--- config.mk ---
export PLATFORM = ihp-sg13g2
export DESIGN_NAME = nibble_serial_adder_ctrl
export DESIGN_NICKNAME = d
export VERILOG_FILES = /design/src/rtl/nibble_serial_adder_ctrl.sv
export SDC_FILE = /design/constraint.sdc
export NUM_CORES = 1
export LEC_CHECK = 0
export BUFFER_PORTS_ARGS = -buffer_cell sg13g2_buf_4
export CAP_MARGIN = 0
export CORE_MARGIN = 20
export CORE_UTILIZATION = 56
export DETAILED_ROUTE_END_ITERATION = 12
export GPL_TIMING_DRIVEN = 0
export PLACE_DENSITY_LB_ADDON = 0.12
export REMOVE_ABC_BUFFERS = 1
export SKIP_LAST_GASP = 1
export SYNTH_ARGS = -nofsm -noshare
export SYNTH_HDL_FRONTEND = slang
export SYNTH_SLANG_ARGS = --single-unit
--- constraint.sdc ---
create_clock -name clk -period 3.4 [get_ports clk]
set_input_delay 0.68 -clock clk [delete_from_list [all_inputs] [get_ports clk]]
set_output_delay 0.68 -clock clk [all_outputs]
set_load 0.02 [all_outputs]
--- src/rtl/nibble_serial_adder_ctrl.sv ---
// Serial WIDTH-bit adder: one nibble per cycle through a single 4-bit CLA slice, valid/ready on both sides.
// Define NIBBLE_ADD_SUB_EN to enable subtraction through the sub input.
module nibble_serial_adder_ctrl #(
  parameter int WIDTH = 32
) (
  input  logic             clk,
  input  logic             rst,
  input  logic             in_valid,
  output logic             in_ready,
  input  logic [WIDTH-1:0] a,
  input  logic [WIDTH-1:0] b,
  input  logic             cin,
  input  logic             sub,
  output logic             out_valid,
  input  logic             out_ready,
  output logic [WIDTH-1:0] sum,
  output logic             cout,
  output logic             ovf,
  output logic             zero
);

  localparam int NIB  = WIDTH / 4;
  localparam int IDXW = (NIB > 1) ? $clog2(NIB) : 1;
  localparam logic [IDXW-1:0] LAST = IDXW'(NIB - 1);

  typedef enum logic [1:0] {IDLE, RUN, DONE} state_t;

  state_t           state, state_nxt;
  logic [WIDTH-1:0] opa, opb, b_eff, sum_nxt;
  logic [IDXW-1:0]  idx;
  logic [IDXW+1:0]  sh;
  logic             carry, carry_init, carry_nxt, last;
  logic [3:0]       na, nb, p, g, c, ss;
  logic             grp_p, grp_g;

`ifdef NIBBLE_ADD_SUB_EN
  assign b_eff      = sub ? ~b : b;
  assign carry_init = sub ? 1'b1 : cin;
`else
  logic unused_sub;
  assign unused_sub = sub;
  assign b_eff      = b;
  assign carry_init = cin;
`endif

  assign sh   = {idx, 2'b00};
  assign na   = 4'(opa >> sh);
  assign nb   = 4'(opb >> sh);
  assign last = (idx == LAST);

  // 4-bit carry-lookahead slice with group propagate/generate
  assign p    = na ^ nb;
  assign g    = na & nb;
  assign c[0] = carry;
  assign c[1] = g[0] | (p[0] & carry);
  assign c[2] = g[1] | (p[1] & g[0]) | (p[1] & p[0] & carry);
  assign c[3] = g[2] | (p[2] & g[1]) | (p[2] & p[1] & g[0]) | (p[2] & p[1] & p[0] & carry);
  assign ss   = p ^ c;
  assign grp_p = &p;
  assign grp_g = g[3] | (p[3] & g[2]) | (p[3] & p[2] & g[1]) | (p[3] & p[2] & p[1] & g[0]);
  assign carry_nxt = grp_g | (grp_p & carry);

  assign sum_nxt = (sum & ~(WIDTH'(4'hF) << sh)) | (WIDTH'(ss) << sh);

  assign in_ready  = (state == IDLE);
  assign out_valid = (state == DONE);

  always_ff @(posedge clk or posedge rst) begin
    if (rst) state <= IDLE;
    else     state <= state_nxt;
  end

  always_comb begin
    state_nxt = state;
    case (state)
      IDLE:    if (in_valid) state_nxt = RUN;
      RUN:     if (last) state_nxt = DONE;
      DONE:    if (out_ready) state_nxt = IDLE;
      default: state_nxt = IDLE;
    endcase
  end

  // Operands are latched at accept; flags update only on the final nibble so DONE holds them stable
  always_ff @(posedge clk or posedge rst) begin
    if (rst) begin
      opa   <= '0;
      opb   <= '0;
      sum   <= '0;
      cout  <= 1'b0;
      ovf   <= 1'b0;
      zero  <= 1'b0;
      idx   <= '0;
      carry <= 1'b0;
    end else begin
      case (state)
        IDLE: begin
          if (in_valid) begin
            opa   <= a;
            opb   <= b_eff;
            carry <= carry_init;
            idx   <= '0;
          end
        end
        RUN: begin
          sum   <= sum_nxt;
          carry <= carry_nxt;
          idx   <= idx + IDXW'(1);
          if (last) begin
            cout <= carry_nxt;
            ovf  <= (opa[WIDTH-1] == opb[WIDTH-1]) & (ss[3] != opa[WIDTH-1]);
            zero <= (sum_nxt == '0);
          end
        end
        default: ;
      endcase
    end
  end

endmodule

--- ihp-sg13g2_excerpts/config.mk ---
# Some lines of ihp-sg13g2/config.mk
# A value set with ?= is a default, which the design's own settings replace.
export DONT_USE_CELLS += \
sg13g2_lgcp_1 \
sg13g2_sighold \
sg13g2_slgcp_1 \
sg13g2_dfrbp_2
export MIN_ROUTING_LAYER    ?= Metal2
export MAX_ROUTING_LAYER    ?= Metal5
--- ihp-sg13g2_excerpts/tech.lef ---
# Some lines of ihp-sg13g2/lef/sg13g2_tech.lef
LAYER Metal2
  TYPE ROUTING ;
  DIRECTION VERTICAL ;
  PITCH 0.48 ;
  WIDTH 0.20 ;
END Metal2
LAYER Metal3
  TYPE ROUTING ;
  DIRECTION HORIZONTAL ;
  PITCH 0.42 ;
  WIDTH 0.20 ;
END Metal3
LAYER Metal4
  TYPE ROUTING ;
  DIRECTION VERTICAL ;
  PITCH 0.48 ;
  WIDTH 0.20 ;
END Metal4
LAYER Metal5
  TYPE ROUTING ;
  DIRECTION HORIZONTAL ;
  PITCH 0.42 ;
  WIDTH 0.20 ;
END Metal5
# Some lines of ihp-sg13g2/lef/sg13g2_stdcell.lef
SITE CoreSite
  CLASS CORE ;
  SIZE 0.48 BY 3.78 ;
END CoreSite
--- ihp-sg13g2_excerpts/setRC.tcl ---
# Some lines of ihp-sg13g2/setRC.tcl
# Resistance in kohm and capacitance in pF, per um of wire. Final timing uses extracted values instead.
set_layer_rc -layer Metal2 -resistance 2.53519E-03 -capacitance 1.69121E-04
set_layer_rc -layer Metal3 -resistance 1.54329E-03 -capacitance 1.82832E-04
set_layer_rc -layer Metal4 -resistance 6.31424E-04 -capacitance 1.66454E-04
set_layer_rc -layer Metal5 -resistance 6.84051E-04 -capacitance 8.57431E-05
set_wire_rc -signal -resistance 2.07259E-03 -capacitance 1.73072E-04
set_wire_rc -clock -resistance 2.48603E-03 -capacitance 1.44812E-04
--- ihp-sg13g2_excerpts/cells.lib ---
/* Excerpt of the cell library that the flow read, with its values unchanged. It holds, for a
   selection of cell families, the type with the most total area after synthesis of run 1. Some
   cells of the worst setup path after synthesis of run 1 are included. Some of that path's arcs
   have their delay table, in full. Everything else is left out. */
/* ihp-sg13g2/lib/sg13g2_stdcell_typ_1p20V_25C.lib */
library (sg13g2_stdcell_typ_1p20V_25C) {
  delay_model : table_lookup;
  capacitive_load_unit (1,pf);
  leakage_power_unit : "1pW";
  time_unit : "1ns";
  voltage_unit : "1V";
  input_threshold_pct_fall : 50;
  input_threshold_pct_rise : 50;
  nom_temperature : 25;
  nom_voltage : 1.2;
  output_threshold_pct_fall : 50;
  output_threshold_pct_rise : 50;
  slew_lower_threshold_pct_fall : 20;
  slew_lower_threshold_pct_rise : 20;
  slew_upper_threshold_pct_fall : 80;
  slew_upper_threshold_pct_rise : 80;
  operating_conditions (sg13g2_stdcell_typ_1p20V_25C) {
    process : 1;
    temperature : 25;
    voltage : 1.2;
  }
  lu_table_template (TIMING_DELAY_7x7ds1) {
    variable_1 : input_net_transition;
    variable_2 : total_output_net_capacitance;
  }
  cell (sg13g2_a21oi_1) {
    area : 9.072;
    pin (Y) {
      direction : "output";
      function : "!((A1*A2)+B1)";
      timing () {
        related_pin : "A1";
        timing_sense : negative_unate;
        timing_type : combinational;
        cell_rise (TIMING_DELAY_7x7ds1) {
          index_1 ("0.0186, 0.0966, 0.174, 0.3294, 0.6408, 1.263, 2.5074");
          index_2 ("0.001, 0.0234, 0.039, 0.0648, 0.108, 0.18, 0.3");
          values ( \
            "0.0469102, 0.178703, 0.268736, 0.417645, 0.666346, 1.08112, 1.77306", \
            "0.0726478, 0.211162, 0.301619, 0.450773, 0.700058, 1.11469, 1.80719", \
            "0.0867366, 0.238452, 0.33006, 0.479457, 0.728737, 1.14493, 1.8359", \
            "0.104241, 0.286579, 0.384197, 0.536899, 0.787412, 1.20277, 1.8944", \
            "0.123357, 0.362764, 0.476565, 0.644055, 0.90416, 1.32262, 2.015", \
            "0.142695, 0.469674, 0.613915, 0.814119, 1.10644, 1.5496, 2.25152", \
            "0.167298, 0.610371, 0.806202, 1.06678, 1.42268, 1.93598, 2.69387" \
          );
        }
      }
    }
    pin (A1) {
      direction : "input";
      capacitance : 0.00301392;
    }
    pin (A2) {
      direction : "input";
      capacitance : 0.00304949;
    }
    pin (B1) {
      direction : "input";
      capacitance : 0.00287829;
    }
  }
  cell (sg13g2_buf_16) {
    area : 45.36;
    cell_leakage_power : 1385.39;
    pin (X) {
      direction : "output";
      function : "A";
      timing () {
        related_pin : "A";
        timing_sense : positive_unate;
        timing_type : combinational;
        cell_rise (TIMING_DELAY_7x7ds1) {
          index_1 ("0.0186, 0.0966, 0.174, 0.3294, 0.6408, 1.263, 2.5074");
          index_2 ("0.001, 0.3744, 0.624, 1.0368, 1.728, 2.88, 4.8");
          values ( \
            "0.0559696, 0.129942, 0.174003, 0.246122, 0.366899, 0.567565, 0.901839", \
            "0.09361, 0.168776, 0.212744, 0.284899, 0.405533, 0.606663, 0.940961", \
            "0.118026, 0.195208, 0.238981, 0.311206, 0.431669, 0.632459, 0.966917", \
            "0.153532, 0.234971, 0.278392, 0.350112, 0.470125, 0.670778, 1.00496", \
            "0.20233, 0.294003, 0.336776, 0.408536, 0.527923, 0.72739, 1.06152", \
            "0.267844, 0.375442, 0.419163, 0.490642, 0.60992, 0.808407, 1.14129", \
            "0.357741, 0.487835, 0.534002, 0.609052, 0.728364, 0.926306, 1.25873" \
          );
        }
      }
    }
    pin (A) {
      direction : "input";
      capacitance : 0.0170499;
    }
  }
  cell (sg13g2_dfrbpq_1) {
    area : 48.9888;
    cell_leakage_power : 510.516;
    pin (Q) {
      direction : "output";
      function : "IQ";
    }
    pin (CLK) {
      direction : "input";
      capacitance : 0.00276968;
    }
    pin (D) {
      direction : "input";
      capacitance : 0.00141962;
    }
    pin (RESET_B) {
      direction : "input";
      capacitance : 0.00508666;
    }
    ff (IQ,IQN) {
      clear : "RESET_B'";
      clocked_on : "CLK";
      next_state : "D";
    }
  }
  cell (sg13g2_mux2_1) {
    area : 18.144;
    cell_leakage_power : 246.339;
    pin (X) {
      direction : "output";
      function : "(!S*A0)+(S*A1)";
    }
    pin (A0) {
      direction : "input";
      capacitance : 0.00278055;
    }
    pin (A1) {
      direction : "input";
      capacitance : 0.00288461;
    }
    pin (S) {
      direction : "input";
      capacitance : 0.00505031;
    }
  }
  cell (sg13g2_nand2_1) {
    area : 7.2576;
    cell_leakage_power : 81.2456;
    pin (Y) {
      direction : "output";
      function : "!(A*B)";
    }
    pin (A) {
      direction : "input";
      capacitance : 0.00288593;
    }
    pin (B) {
      direction : "input";
      capacitance : 0.00297812;
    }
  }
  cell (sg13g2_o21ai_1) {
    area : 9.072;
    cell_leakage_power : 126.64;
    pin (Y) {
      direction : "output";
      function : "!((A1+A2)*B1)";
    }
    pin (A1) {
      direction : "input";
      capacitance : 0.00337155;
    }
    pin (A2) {
      direction : "input";
      capacitance : 0.0033406;
    }
    pin (B1) {
      direction : "input";
      capacitance : 0.00320963;
    }
  }
  cell (sg13g2_xnor2_1) {
    area : 14.5152;
    pin (Y) {
      direction : "output";
      function : "!(A^B)";
      timing () {
        related_pin : "A";
        timing_sense : non_unate;
        timing_type : combinational;
        cell_rise (TIMING_DELAY_7x7ds1) {
          index_1 ("0.0186, 0.0966, 0.174, 0.3294, 0.6408, 1.263, 2.5074");
          index_2 ("0.001, 0.0234, 0.039, 0.0648, 0.108, 0.18, 0.3");
          values ( \
            "0.0543961, 0.186415, 0.276347, 0.425112, 0.673708, 1.0878, 1.77715", \
            "0.0819378, 0.218583, 0.308879, 0.457737, 0.706543, 1.12047, 1.81123", \
            "0.0990472, 0.246367, 0.337443, 0.486359, 0.735361, 1.15033, 1.8393", \
            "0.12188, 0.295512, 0.392438, 0.544284, 0.793939, 1.20834, 1.89846", \
            "0.150674, 0.374493, 0.486539, 0.652652, 0.911142, 1.32857, 2.01918", \
            "0.186094, 0.487448, 0.627663, 0.825129, 1.11529, 1.55645, 2.25615", \
            "0.232454, 0.638056, 0.827124, 1.08221, 1.43543, 1.94333, 2.70026" \
          );
        }
      }
    }
    pin (A) {
      direction : "input";
      capacitance : 0.00562179;
    }
    pin (B) {
      direction : "input";
      capacitance : 0.00508831;
    }
  }
}
The excerpt's cells in the synthesized netlist of run 1.
Instances and area: dfrbpq_1 (number 105, area 5143.8 um^2); mux2_1 (number 100, area 1814.4 um^2); buf_16 (number 4, area 181.4 um^2); o21ai_1 (number 17, area 154.2 um^2); nand2_1 (number 21, area 152.4 um^2); a21oi_1 (number 12, area 108.9 um^2); xnor2_1 (number 6, area 87.1 um^2); types not in the excerpt (29) (number 128, area 1645.4 um^2); all cells (number 393, area 9287.7 um^2).

Slew, load and delay along the worst setup path after synthesis of run 1. No wires, ideal clock.

Path kind: reg2reg. Clock arrival at the launching flip-flop: 0.0000 ns.

Arc by arc: dfrbpq_1 (timing arc CLK -> Q, edge in and out rise -> rise, input slew 0.0000 ns, fanout 1, output load 0.0173 pF, cell delay 0.1948 ns); buf_16 (timing arc A -> X, edge in and out rise -> rise, input slew 0.0798 ns, fanout 8, output load 0.0516 pF, cell delay 0.0957 ns); mux2_1 (timing arc S -> X, edge in and out rise -> fall, input slew 0.0294 ns, fanout 2, output load 0.0050 pF, cell delay 0.1549 ns); mux2_1 (timing arc A0 -> X, edge in and out fall -> fall, input slew 0.0409 ns, fanout 1, output load 0.0027 pF, cell delay 0.1120 ns); mux2_1 (timing arc A0 -> X, edge in and out fall -> fall, input slew 0.0348 ns, fanout 1, output load 0.0030 pF, cell delay 0.1103 ns); a22oi_1 (timing arc B2 -> Y, edge in and out fall -> rise, input slew 0.0363 ns, fanout 3, output load 0.0093 pF, cell delay 0.1048 ns); nand2_1 (timing arc B -> Y, edge in and out rise -> fall, input slew 0.1191 ns, fanout 2, output load 0.0086 pF, cell delay 0.1014 ns); a21oi_1 (timing arc A1 -> Y, edge in and out fall -> rise, input slew 0.0705 ns, fanout 2, output load 0.0086 pF, cell delay 0.1102 ns); xnor2_1 (timing arc A -> Y, edge in and out rise -> rise, input slew 0.1002 ns, fanout 1, output load 0.0087 pF, cell delay 0.1299 ns); buf_8 (timing arc A -> X, edge in and out rise -> rise, input slew 0.1078 ns, fanout 10, output load 0.0341 pF, cell delay 0.1104 ns); mux2_1 (timing arc S -> X, edge in and out rise -> fall, input slew 0.0342 ns, fanout 1, output load 0.0032 pF, cell delay 0.1516 ns); o21ai_1 (timing arc A2 -> Y, edge in and out fall -> rise, input slew 0.0358 ns, fanout 1, output load 0.0014 pF, cell delay 0.0679 ns).

Data arrival time: 1.4440 ns. Required time: 3.2733 ns. Setup slack: 1.8293 ns.

==> results.json, run 1 <==
{
  "clkTransAtPathRegs_ns": 0.04,
  "rsz0062_at_grt": "false",
  "wl_metal4_um": 217,
  "cp_data_required_time_ns": 3.62,
  "cts_resized": 0,
  "grt_pass1_vias": 3731,
  "drive_gt1_share_pct": 25.96,
  "ioPinCount": 107,
  "wl_metal2_um": 9347,
  "ys_seq_area_share_pct": 55.38,
  "start_util_pct": 58.10,
  "route.vias.total": 3364,
  "fin_skew_ns": 0.005062,
  "worst_pin_slew_ns": 0.4211,
  "ys_ff_latch": 105,
  "die_x_um": 168.8,
  "period_needed_ns": 2.483,
  "maxSlewHeadroom_pct": 83.21,
  "die_area_mm2": 0.02849,
  "max-cap-violations": 0,
  "slowest_delay_ns": 0.23,
  "slew_violations": 0,
  "yosysUniqueCellTypes": 36,
  "cts_buffers": 17,
  "status": "finished, violations left",
  "area.growth.synth_to_final_pct": 20.61,
  "wl_metal3_um": 7596,
  "wl_per_cell_um": 31.37,
  "grtUsageTotal_pct": 8.303,
  "cts_root_buf": "buf_4",
  "synth.avg_cell_area_um2": 23.63,
  "fmax_mhz": 402.7,
  "nFillCells": 715,
  "grt_start_max_net_pins": 17,
  "clk_latency_ns": 0.34,
  "setup_viol": 0,
  "dr.pass1.iters": 4,
  "yosysWarnings": 1,
  "hold_violations": 0,
  "yosysTopAreaCellShare_pct": 55.38,
  "postSynthCellCount": 393,
  "antenna_found_initial": 0,
  "path_common_cell": "buf_1",
  "rows": 33,
  "ctsHoldBuffers": 0,
  "port_buffers": 105,
  "syn_area_mm2": 0.009288,
  "violations": "fanout limit",
  "worstSetupStartpointType": "flop",
  "cts_tree": "built",
  "dp_hpwl_um": 13690,
  "final_common_cell": "buf_4",
  "htree_levels": 4,
  "drv_fanout": 1,
  "most-common-layout-cells": "buf_4, dfrbpq_1, mux2_1, buf_1, nand2_1",
  "die_h_um": 168.8,
  "post-cts-setup-buffer-count": 0,
  "avgViaCountPerCell": 6.150,
  "ant_nets": 0,
  "gp_congestion": 0.5312,
  "drtIter0Drc": 125,
  "slowest_stage": "buf_1",
  "worst-setup-path-type": "reg -> reg",
  "cts_num_sinks": 105,
  "fin_tns_setup_ns": 0,
  "synth_top_area_cell": "dfrbpq_1",
  "coreArea_mm2": 0.01599,
  "finalCritPeriodShare_pct": 73.03,
  "crit_path_cell_trace": "buf_1 > buf_1 > buf_1 > mux2_2 > mux4_1 > a22oi_1 > nand2_1 > a21oi_1 > xnor2_1 > buf_1 > nor4_2 > a21o_1",
  "hp-class": "reg -> reg",
  "clockBufferDepth": 2,
  "nets": 612,
  "synthTopCellsByArea": "dfrbpq_1, mux2_1, mux4_1",
  "cp_max_fo": 8,
  "drc": 0,
  "worstSetupEndpointType": "flop",
  "r2r_setup_slack_ns": 0.92,
  "grt_first_pass_wirelength_um": 26260,
  "nWellTaps": 0,
  "drt_wl_total_um": 17160,
  "worstPathArrival_ns": 2.71,
  "overflow": 0,
  "diodes": 0
}
-- cell usage after synthesis --
library cell / n
a221oi_1: 1
or2_1: 5
buf_4: 2
nand3_1: 7
mux2_2: 10
or3_2: 1
nor2b_1: 3
nand2b_1: 9
nor3_1: 14
nand3b_1: 1
mux2_1: 100
a21o_1: 2
and2_1: 1
nor2_1: 17
a22oi_1: 6
inv_4: 1
nor4_1: 3
mux4_1: 11
a21oi_2: 1
dfrbpq_1: 105
and2_2: 1
nand2_1: 21
nor4_2: 1
inv_1: 9
buf_2: 3
xnor2_1: 6
buf_1: 10
or4_2: 1
nor2b_2: 2
buf_16: 4
nor2_2: 1
buf_8: 3
a21oi_1: 12
xor2_1: 1
o21ai_1: 17
or2_2: 1
-- logic make-up (layout without fill, tap and decap cells) --
group	count (synthesis)	in the layout	synth area share (%)
AO/OA/AOI/OAI	39	39	4.120
XOR/XNOR	7	7	1.094
buffers and inverters	32	186	4.747
flip-flops	105	105	55.38
multiplexers	121	121	26.20
AND/OR/NAND/NOR	89	89	8.459
-- worst max-delay path, delay by kind of cell, from the launching register on --
family / cells / cell delay (ns)
multiplexers: 2 / 0.45
AO/OA/AOI/OAI: 3 / 0.40
buffers and inverters: 4 / 0.82
AND/OR/NAND/NOR: 2 / 0.30
XOR/XNOR: 1 / 0.20
flip-flops: 1 / 0.18
-- flip-flops by register name (all words and copies together) (netlist names) --
name,count
idx,3
carry,1
opb,32
cout,1
zero,1
ovf,1
sum,32
opa,32
state,2
-- worst paths after layout --
| kind | to | startpoint | depth (start not counted) |
|---|---|---|---|
| max in group asynchronous | opb[11] | rst | 5 |
| worst min register to register | ovf | ovf | 2 |
| worst max-delay path | zero | idx[1] | 12 |
| worst min-delay path | ovf | ovf | 2 |
| worst max register to register | zero | idx[1] | 12 |
| min in group asynchronous | sum[31] | rst | 4 |
-- final cells by class --
| type | count | area, um2 | share of cell area, % |
|---|---|---|---|
| timing repair buffer | 152 | 1865 | 16.65 |
| clock buffer | 17 | 391.9 | 3.499 |
| multi-input combinational | 256 | 3703 | 33.06 |
| clock inverter | 7 | 38.10 | 0.3401 |
| sequential | 105 | 5144 | 45.92 |
| inverter | 10 | 59.88 | 0.5345 |
-- per-stage QoR --
stage / instances / hold WS [ns] / instance area [um2] / utilization (%) / setup WS (ns)
global placement: 476 / 0.2781 / 10430 / 65.25 / 0.06791
CTS: 547 / 0.2914 / 11200 / 70.07 / 0.8875
detailed placement: 523 / 0.2813 / 10770 / 67.38 / 0.9092
floorplan: 371 / 0.2973 / 8907 / - / 0.7070
finish: 547 / 0.2898 / 11200 / 70.07 / 0.9168
global route: 547 / 0.3090 / 11200 / 70.07 / 0.7388
-- per-layer routing --
layer | vias to the layer above | GRT usage [%] | share of wire, %
Metal5 | - | 0 | 0
Metal4 | 0 | 0 | 1.3
Metal3 | 44 | 12.93 | 44
Metal2 | 1514 | 21.27 | 54
Metal1 | 1806 | - | -
Power of run 1 is left out: the tool's default activity adds up to more than one toggle a clock period on the data nets, which glitch-free logic cannot reach.
==> inputs of run 2 (changes only) <==
Clock period 3.4 ns to 2.6 ns, I/O delays scaled along.
==> run 2 against run 1 <==
  * The flow still finishes with violations (fanout limit)
  * Global-route usage unchanged
  * Core utilization about the same
  * Cell count unchanged
  * Sequential share of layout area about the same
  * Routed wire length unchanged
  * First-iteration DRC count up 16%
  * Register-to-register slack worse by 0.72 ns
  * Clock skew about the same
  * Final area about the same
  * Maximum frequency up 3.3%
  * Non-clock buffer count unchanged
  * Critical path type unchanged
  * Largest cell class unchanged
==> results.json, run 2 (same netlist as run 1, synthesis figures left out) <==
{
  "worstSetupStartpointType": "flop",
  "final_common_cell": "buf_4",
  "setup_viol": 0,
  "largestRegisters": "opa x32, opb x32, sum x32",
  "area.growth.synth_to_final_pct": 20.65,
  "r2r_start": "idx[1]",
  "violations": "fanout limit",
  "drive_gt1_share_pct": 26.33,
  "die_area_mm2": 0.02849,
  "slew_violations": 0,
  "drtIter0Drc": 145,
  "htree_levels": 4,
  "grt_pass1_vias": 3731,
  "whs_ns": 0.2913,
  "drv_fanout": 1,
  "wl_metal4_um": 252,
  "dp_hpwl_um": 13690,
  "port_buffers": 105,
  "max-cap-violations": 0,
  "cp-endpoint": "zero",
  "fmax_mhz": 415.8,
  "regToRegEndpoint": "zero",
  "worstPathArrival_ns": 2.63,
  "rows": 33,
  "grt_start_max_net_pins": 17,
  "hp-class": "reg -> reg",
  "cts_resized": 0,
  "clockBufferDepth": 2,
  "nWellTaps": 0,
  "drc": 0,
  "drt_wl_total_um": 17160,
  "coreArea_mm2": 0.01599,
  "diodes": 0,
  "cts_buffers": 17,
  "hold_violations": 0,
  "ctsHoldBuffers": 0,
  "wl_metal3_um": 7611,
  "cts_root_buf": "buf_4",
  "fin_skew_ns": 0.005471,
  "wl_metal2_um": 9296,
  "period_needed_ns": 2.405,
  "maxSlewHeadroom_pct": 83.44,
  "ff2ff_path_depth": 12,
  "route.vias.total": 3372,
  "grt_first_pass_wirelength_um": 26260,
  "overflow": 0,
  "clkTransAtPathRegs_ns": 0.04,
  "dr.pass1.iters": 4,
  "startpoint": "idx[1]",
  "cp_data_required_time_ns": 2.82,
  "gp_congestion": 0.5312,
  "cts_tree": "built",
  "wl_per_cell_um": 31.37,
  "worst-setup-path-type": "reg -> reg",
  "ioPinCount": 107,
  "dpl_worst_slack_ns": 0.1092,
  "r2r_setup_slack_ns": 0.20,
  "most-common-layout-cells": "buf_4, dfrbpq_1, mux2_1, buf_1, nand2_1",
  "finalCritPeriodShare_pct": 92.49,
  "die_h_um": 168.8,
  "start_util_pct": 58.10,
  "cp_max_fo": 8,
  "post-cts-setup-buffer-count": 0,
  "clk_latency_ns": 0.34,
  "status": "finished, violations left",
  "die_x_um": 168.8,
  "worst_pin_slew_ns": 0.4151,
  "rsz0062_at_grt": "false",
  "grtUsageTotal_pct": 8.303,
  "worst_slack_ns": 0.1952,
  "cts_num_sinks": 105,
  "antenna_found_initial": 0,
  "nets": 612,
  "avgViaCountPerCell": 6.165,
  "worstSetupEndpointType": "flop",
  "ant_nets": 0
}
## run 2: cell count changes in the layout (fill, tap and decap cells not counted)
cell / delta
buf_1: -2
buf_2: +2
## run 2: through the flow
step | cell area, um2 | cells | util, % | TNS, ns
floorplan | 8907 | 371 | - | 0
global placement | 10430 | 476 | 65.25 | -78.76
detailed placement | 10770 | 523 | 67.38 | 0
CTS | 11200 | 547 | 70.07 | 0
global route | 11210 | 547 | 70.09 | 0
finish | 11210 | 547 | 70.09 | 0
## run 2: layout make-up
class                           count  area [um2]
Timing Repair Buffer              152        1869
Clock inverter                      7       38.10
Inverter                           10       59.88
Sequential cell                   105        5144
Multi-Input combinational cell    256        3703
Clock buffer                       17       391.9
Fill cell                         713        4781
## run 2: worst min path at each step
stage | startpoint | end | slack (ns) | cells after the start
4_1_cts | ovf | ovf | 0.29 | 2
3_3_place_gp | ovf | ovf | 0.28 | 2
3_5_place_dp | ovf | ovf | 0.28 | 2
6_report | ovf | ovf | 0.29 | 2
5_1_grt | ovf | ovf | 0.31 | 2
2_1_floorplan | opa[26] | opa[26] | 0.30 | 1
## run 2: critical path, cell delays in order, from the launching register on
cell and delay [ns]:
dfrbpq_1 0.18, buf_1 0.15, buf_1 0.21, buf_2 0.19, mux2_2 0.20, mux4_1 0.23
a22oi_1 0.14, nand2_1 0.11, a21oi_1 0.15, xnor2_1 0.20, buf_1 0.22, nor4_2 0.19
a21o_1 0.11
## run 2: metal layers
metal / share of wire, % / vias to the layer above / track usage [%]
Metal1: - / 1805 / -
Metal2: 54 / 1516 / 21.27
Metal3: 44 / 51 / 12.93
Metal4: 1.5 / 0 / 0
Metal5: 0 / - / 0
Power of run 2 is left out for the same reason.
==> inputs of run 3 (changes only) <==
Settings changed: CORE_UTILIZATION 56 to 50.
Clock period 2.6 ns to 2.1 ns, I/O delays scaled along.
==> run 3 against run 2 <==
  * The flow still finishes with violations (fanout limit)
  * Clock skew about the same
  * Die area increased by 9.1%
  * First-iteration DRC count decreased by 16%
  * Setup slack got worse by 0.094 ns
  * Cell count decreased by 0.18%
  * Clock-buffer cell count unchanged
  * Flip-flop and latch count unchanged
  * Worst hold slack got worse by 0.028 ns
  * Non-clock buffer count decreased by 1
  * Final area increased by 0.57%
  * Critical endpoint unchanged
==> results.json, run 3 (same netlist as run 1, synthesis figures left out) <==
{
  "worst_slack_ns": 0.1014,
  "cp_data_required_time_ns": 2.33,
  "worst-setup-path-type": "reg -> reg",
  "place_area_mm2": 0.01076,
  "start_util_pct": 51.68,
  "hp-class": "in -> reg",
  "cts_num_sinks": 105,
  "nFillCells": 878,
  "worstSetupEndpointType": "flop",
  "ctsHoldBuffers": 0,
  "period_needed_ns": 1.999,
  "clk_latency_ns": 0.34,
  "slowest_delay_ns": 0.22,
  "clkTransAtPathRegs_ns": 0.04,
  "setup_viol": 0,
  "nets": 611,
  "rows": 35,
  "hold_violations": 0,
  "path_common_cell": "mux2_1",
  "die_x_um": 176.3,
  "overflow": 0,
  "design_area_mm2": 0.01127,
  "antenna_found_initial": 0,
  "area.growth.synth_to_final_pct": 21.33,
  "multi_input_area_mm2": 0.003723,
  "coreArea_mm2": 0.01797,
  "drv_fanout": 1,
  "cts_buffers": 17,
  "cts_root_buf": "buf_4",
  "fin_skew_ns": 0.005538,
  "ant_nets": 0,
  "grt_first_pass_wirelength_um": 27940,
  "crit_path_cell_trace": "buf_1 > buf_2 > inv_2 > mux2_1 > mux2_1 > a22oi_1 > a21oi_1 > o21ai_1 > xnor2_1 > buf_4 > nor4_2 > a21o_1",
  "ioPinCount": 107,
  "dp_hpwl_um": 14270,
  "route.vias.total": 3432,
  "cp_max_fo": 8,
  "grt_start_max_net_pins": 17,
  "seq_area_mm2": 0.005144,
  "most-common-layout-cells": "buf_4, dfrbpq_1, mux2_1, buf_1, nand2_1",
  "drt_wl_total_um": 18080,
  "diodes": 0,
  "max-cap-violations": 0,
  "clockBufferDepth": 2,
  "dr.pass1.iters": 4,
  "cts_tree": "built",
  "worstPathArrival_ns": 2.23,
  "dpl_worst_slack_ns": -0.4875,
  "r2r_start": "idx[0]",
  "gp_congestion": 0.5255,
  "status": "finished, violations left",
  "die_area_mm2": 0.03108,
  "grt_pass1_vias": 3784,
  "wl_per_cell_um": 33.11,
  "drc": 0,
  "port_buffers": 105,
  "htree_levels": 4,
  "startpoint": "idx[0]",
  "avgViaCountPerCell": 6.286,
  "worstHoldStart": "b[30]",
  "slowest_stage": "buf_2",
  "largestRegisters": "opa x32, opb x32, sum x32",
  "finalCritPeriodShare_pct": 95.17,
  "violations": "fanout limit",
  "die_h_um": 176.3,
  "maxSlewHeadroom_pct": 83.74,
  "grtUsageTotal_pct": 8.129,
  "final_common_cell": "buf_4",
  "drtIter0Drc": 122,
  "worstSetupStartpointType": "flop",
  "nWellTaps": 0,
  "fmax_mhz": 500.3,
  "slew_violations": 0,
  "worst_pin_slew_ns": 0.4076,
  "drive_gt1_share_pct": 28.57
}
-- run 3: routing by layer --
layer | wire, um | track usage [%] | vias to the layer above | part of all wire [%]
Metal1 | - | - | 1803 | -
Metal2 | 9824 | 20.73 | 1588 | 54
Metal3 | 8052 | 12.71 | 41 | 45
Metal4 | 200 | 0.01462 | 0 | 1.1
Metal5 | 0 | 0 | - | 0
-- run 3: critical path, delay by kind of cell (launching register included) --
kind,cells,cell delay (ns)
DFF,1,0.17
AOI/OAI and AO/OA,4,0.50
buffers and inverters,4,0.67
and+or+nand+nor,1,0.05
xor gates and xnor gates,1,0.21
muxes,2,0.28
-- run 3: layout make-up --
class / instances / share of cell area, %
clock inverters: 7 / 0.3381
flip-flops and latches: 105 / 45.64
inverters: 10 / 0.5474
clock buffers: 17 / 3.478
multi-input cells: 256 / 33.04
repair buffers: 151 / 16.95
-- run 3: path summary, 6_finish.rpt --
path	slack, ns	depth (start not counted)	to
min reg2reg	0.29	2	ovf
max reg2reg	0.10	12	zero
max	0.10	12	zero
min	0.26	2	opb[30]
min in group asynchronous	0.50	3	opb[30]
max in group asynchronous	0.98	5	sum[8]
-- run 3: timing repair --
action,CTS,global route
resized for setup,10,9
setup endpoints to repair,24,9
setup buffers,1,1
pin swaps,1,2
-- run 3: per-stage QoR --
step / std cells / hold WS (ns) / setup TNS, ns / utilization [%]
6_report: 546 / 0.2637 / 0 / 62.71
5_1_grt: 546 / 0.2284 / -0.01014 / 62.71
4_1_cts: 546 / 0.2488 / 0 / 62.45
3_5_place_dp: 521 / 0.2837 / -3.807 / 59.86
3_3_place_gp: 476 / 0.2787 / -168.96 / 58.04
2_1_floorplan: 371 / 0.2973 / -47.47 / -
Power of run 3 is left out for the same reason.
